==> src/rtl/pipe_ifid_buf.sv <==
// ---------------------------------------------------------------------------
// pipe_ifid_buf
//   IF/ID stage buffer: a 2-entry FIFO (skid buffer) between instruction
//   fetch and decode. Fetched {pc4, inst} pairs are queued and the oldest
//   entry is presented to decode under a valid/ready handshake. Fetched
//   instructions flagged with f_flush are squashed (never stored) and
//   counted in a saturating debug counter. A kill from a later stage
//   discards all buffered work.
//
// Ports
//   clock       in   single clock, rising edge
//   reset       in   synchronous active-high reset
//   if_valid    in   fetch presents an instruction
//   if_ready    out  buffer can accept (not full, not in reset)
//   pc4         in   PC+4 of fetched instruction
//   inst        in   fetched instruction word
//   f_flush     in   fetched instruction is to be squashed
//   kill        in   redirect: drop buffered and incoming instructions
//   id_valid    out  head entry valid
//   id_ready    in   decode accepts the head this cycle
//   dpc4        out  head PC+4 (0 when empty)
//   dinst       out  head instruction (NOP/0 when empty)
//   count       out  occupancy 0..2
//   squash_cnt  out  saturating count of squashed instructions
// ---------------------------------------------------------------------------
module pipe_ifid_buf #(
    parameter int DEPTH = 2,
    parameter int CNT_W = 16
) (
    input  logic             clock,
    input  logic             reset,
    input  logic             if_valid,
    output logic             if_ready,
    input  logic [31:0]      pc4,
    input  logic [31:0]      inst,
    input  logic             f_flush,
    input  logic             kill,
    output logic             id_valid,
    input  logic             id_ready,
    output logic [31:0]      dpc4,
    output logic [31:0]      dinst,
    output logic [1:0]       count,
    output logic [CNT_W-1:0] squash_cnt
);

    logic [1:0]       count_q, count_d;
    logic             wp_q, wp_d;
    logic             rp_q, rp_d;
    logic [CNT_W-1:0] squash_q, squash_d;

    logic [31:0] pc_q   [DEPTH];
    logic [31:0] inst_q [DEPTH];

    logic accept;
    logic push;
    logic squash;
    logic pop;
    logic not_empty;

    // Full blocks acceptance even when a pop happens in the same cycle:
    // there is no bypass path at full.
    assign if_ready  = (count_q != 2'd2) && !reset;
    assign not_empty = (count_q != 2'd0) && !reset;
    assign id_valid  = not_empty;

    assign accept = if_valid && if_ready && !kill;
    assign push   = accept && !f_flush;
    assign squash = accept && f_flush;
    assign pop    = id_valid && id_ready && !kill;

    // Head is a combinational select of the read pointer, forced to zero
    // (a NOP) when nothing is buffered.
    assign dpc4       = not_empty ? pc_q[rp_q]   : 32'h0;
    assign dinst      = not_empty ? inst_q[rp_q] : 32'h0;
    assign count      = count_q;
    assign squash_cnt = squash_q;

    always_comb begin
        count_d  = count_q;
        wp_d     = wp_q;
        rp_d     = rp_q;
        squash_d = squash_q;
        if (kill) begin
            count_d = 2'd0;
            wp_d    = 1'b0;
            rp_d    = 1'b0;
        end else begin
            if (push) begin
                wp_d = ~wp_q;
            end
            if (pop) begin
                rp_d = ~rp_q;
            end
            if (push && !pop) begin
                count_d = count_q + 2'd1;
            end else if (pop && !push) begin
                count_d = count_q - 2'd1;
            end
            if (squash && (squash_q != {CNT_W{1'b1}})) begin
                squash_d = squash_q + 1'b1;
            end
        end
    end

    always_ff @(posedge clock) begin
        if (reset) begin
            count_q  <= 2'd0;
            wp_q     <= 1'b0;
            rp_q     <= 1'b0;
            squash_q <= '0;
        end else begin
            count_q  <= count_d;
            wp_q     <= wp_d;
            rp_q     <= rp_d;
            squash_q <= squash_d;
        end
    end

    // One register pair per entry; only the entry under the write pointer
    // is loaded on a push.
    generate
        for (genvar gi = 0; gi < DEPTH; gi++) begin : g_entry
            localparam logic IDX = 1'(gi);
            always_ff @(posedge clock) begin
                if (reset) begin
                    pc_q[gi]   <= 32'h0;
                    inst_q[gi] <= 32'h0;
                end else if (push && (wp_q == IDX)) begin
                    pc_q[gi]   <= pc4;
                    inst_q[gi] <= inst;
                end
            end
        end
    endgenerate

endmodule

==> config.mk <==
export PLATFORM = asap7
export DESIGN_NAME = pipe_ifid_buf
export DESIGN_NICKNAME = d
export VERILOG_FILES = /design/src/rtl/pipe_ifid_buf.sv
export SDC_FILE = /design/constraint.sdc
export NUM_CORES = 1
export LEC_CHECK = 0
export BUFFER_PORTS_ARGS = -buffer_cell BUFx2_ASAP7_75t_R
export CAP_MARGIN = 40
export CORE_MARGIN = 1.5
export CORE_UTILIZATION = 40
export CORNER = BC
export DETAILED_ROUTE_END_ITERATION = 7
export GPL_TIMING_DRIVEN = 1
export PLACE_DENSITY = 0.58
export SYNTH_ARGS = -nofsm -noshare
export SYNTH_HDL_FRONTEND = slang
export SYNTH_SLANG_ARGS = --single-unit
==> constraint.sdc <==
# times in ps, capacitances in fF
create_clock -name clock -period 200 [get_ports clock]
set_input_delay 10 -clock clock [delete_from_list [all_inputs] [get_ports clock]]
set_output_delay 10 -clock clock [all_outputs]
set_load 3 [all_outputs]
==> flow_summary.ini <==
[run_status]
outcome = finished, violations left
failed_checks = negative hold slack, negative setup slack

[synth]
synth.avg_cell_area_um2 = 0.129
ys.warnings.count = 1
synth.yosys.seq_area_share_pct = 40.5
number_of_unique_standard_cell_types_used_by_synthesis = 33
syn_nets = 904
netlist_area_um2 = 107
syn-instance-count = 834
synth.ff_latch_count = 149

[worst_hold_path]
timing.hold.worst.class = in2reg
hold_depth = 4

[final_layout]
antennaDiodeCount = 0
final_core_utilization_pct = 59.7
area_growth_syn_to_layout_pct = 47.0
drive_gt1_share_pct = 60.6
design.final.nets = 1382
fill_cells = 1330

[timing]
clock.fmax_mhz = 4410
slew_headroom_pct = 43.4
post_route_minimum_period_ps = 227
layout_worst_path_cycle_share_pct = 113
clk_skew_ps = 4.40
postLayoutSetupSlackWorst_ps = -26.7
worst_slew_pin_slew_ps = 181
rsz0062_at_grt = yes
fin_setup_tns_ps = -1379
hold_ws_ps = -4.40
maxSlewViolCount = 0
setup_viol_count_final = 64
hold_violations = 2

[run]
drv.max_cap_violation_count = 0

[worst_setup_path]
timing.critical_path.from_type = register
cpLargestDelayFamily = flip-flops
ff2ff_path_depth = 7
cp.required_ps = 190
timing_worst_setup_path_type = reg2out
max_stage_delay_on_crit_path_ps = 59
crit_path_top_delay_cell = DFFHQNx3
critical_path.n_buffers_inverters = 3
timing.critical_path.to_type = output port
critical_path_cell_count = 5
crit_path_cell_trace = BUFx3 > BUFx16f > NAND2x1 > OA211x2 > BUFx6f
worst-endpoint-arrival_ps = 217
path_max_fanout = 13

[clock_tree]
cts_tree = built
worst_skew_pair.late_latency_ps = 64
ctsLongestPathBuffers = 2
clk_transition_reported_paths_ps = 16
tritoncts_num_sinks = 149
cts-htree-levels = 4
cts_inserted_buffers = 17
cts_root_buf = BUFx4

[die]
fp.dieH_um = 19.4
io_pins = 154
rows = 60
die_area_um2 = 375
floorplan.initialDensity_pct = 40.6
core_area_um2 = 264
chipWidth_um = 19.4

[power]
cellLeakagePower_nw = 121
max-vdd-ir-drop_mv = 7.16
pd_cells_nw_per_um2 = 17800
overall_power_mw = 2.81

[route]
via_count = 9341
post_drt_wl_per_cell_um = 1.97
dr.pass1.iters = 4
drt.antenna.violating_nets = 0
route.detailed.drc = 0
routed_wirelength_mm = 2.85
drt-vias-per-instance = 6.47
drt-initial-drc-count = 228

[grt]
via_count_of_the_first_global_routing_pass = 8337
grt_util_all_layers_pct = 8.47
gr-total-overflow = 0
grt_pass1_wl_mm = 4.10
grt_max_degree = 77

[place]
io_buffer_count = 153
routabilityCongestion = 0.513
dpl.hpwl_mm = 1.53
==> per-layer routing <==
metal	routed length (µm)	GRT usage, %	share of wire, %	vias up
M7	0	0	0	-
M6	0	0	0	0
M5	89	2.15	3.1	0
M4	309	3.01	11	105
M3	1400	16.7	49	566
M2	1050	19.6	37	4922
M1	-	-	-	3748
==> cell families after synthesis <==
family	Yosys count	share of synthesized area [%]
buf+inv	224	14.0
compound gates	276	28.5
flops	149	40.5
xor+xnor	9	1.37
simple gates	176	15.6
==> what timing repair did <==
action                     4_1_cts  5_1_grt
hold endpoints to repair       135       86
hold buffers                   224      108
cloned                           4        8
setup buffers                    6        4
setup endpoints to repair       65       66
resized for setup              134       31
pin swaps                        3       13
==> layout make-up <==
type,count,area [µm²],share of cell area (%)
Sequential cell,149,43.5,27.6
Clock inverter,8,1.22,0.777
Tap cell,120,3.50,2.22
Multi-Input combinational cell,461,49.0,31.1
Timing Repair Buffer,532,48.1,30.5
Clock buffer,23,5.63,3.57
Inverter,151,6.62,4.20
==> final timing paths <==
check                                                start                          end  slack, ps
worst max register to register       count[0]$_SDFFE_PP0P_    pc_q[0][28]$_SDFFCE_PN0P_          4
worst max-delay path                              register                      dpc4[0]        -27
worst min register to register  inst_q[0][5]$_SDFFCE_PN0P_   inst_q[0][5]$_SDFFCE_PN0P_         45
worst min-delay path                                 reset  squash_cnt[11]$_SDFFE_PP0P_         -4
==> cells in the mapped netlist (all sizes together) <==
cell      n  share of area [%]
XOR2      1               0.15
OA21      6               0.57
OR4       6               0.57
DFFHQN  149                 41
AND4      3               0.29
AND5      1               0.11
AO32      1               0.11
OA211   133                 14
AND3      6               0.50
OAI21    65                7.1
BUF      73                7.8
XNOR2     8                1.2
AOI211    2               0.33
AOI21     1               0.11
OR2       2               0.16
NOR2     11                1.0
INV     151                6.2
NAND2    65                5.3
OR3      65                6.0
AO21     68                5.8
AND2     14                1.1
NAND3     3               0.57
==> flip-flops by register name (all words and copies together) (netlist names), named ones only <==
signal,count
count,2
squash_cnt,16
inst_q,64
rp_q,1
pc_q,64
wp_q,1
==> cell usage in the layout, fill, tap and decap left out, types with 2 or more instances in the layout <==
master	count
BUFx6f	78
OAI21x1	65
BUFx3	10
OR3x2	49
INVx1	150
OR3x1	16
AND4x1	3
AO21x2	20
AND2x2	14
BUFx2	422
INVx3	3
NAND2x1	62
XNOR2x2	6
XNOR2x1	2
AOI211x1	2
BUFx24	6
DFFHQNx1	148
NAND3x1	2
BUFx10	17
OR4x1	6
NAND2x2	3
NOR2x1	9
NOR2x2	2
OA211x2	133
BUFx16f	3
AO21x1	48
BUFx4	2
BUFx4f	6
OA21x2	6
AND3x1	5
BUFx12f	10
INVx6	2
==> where the power goes <==
group | leakage [nW] | internal, mW | switching, mW
Combinational | 90.3 | 0.174 | 0.125
Clock | 6.17 | 0.840 | 0.508
Sequential | 24.6 | 1.15 | 0.0137
==> through the flow <==
step | setup WS, ps | area [µm²] | cells
2_1_floorplan | 15.1 | 107 | 834
3_3_place_gp | 19.2 | 117 | 1059
3_5_place_dp | 17.0 | 117 | 1059
4_1_cts | -24.5 | 147 | 1324
5_1_grt | -33.7 | 158 | 1444
6_report | -26.7 | 158 | 1444
==> tightest hold or removal path, cell delays in order <==
cell	delay [ps]
BUFx2	10
BUFx2	16
BUFx6f	20
AOI211x1	12
Power figures use the tool's default switching activity.
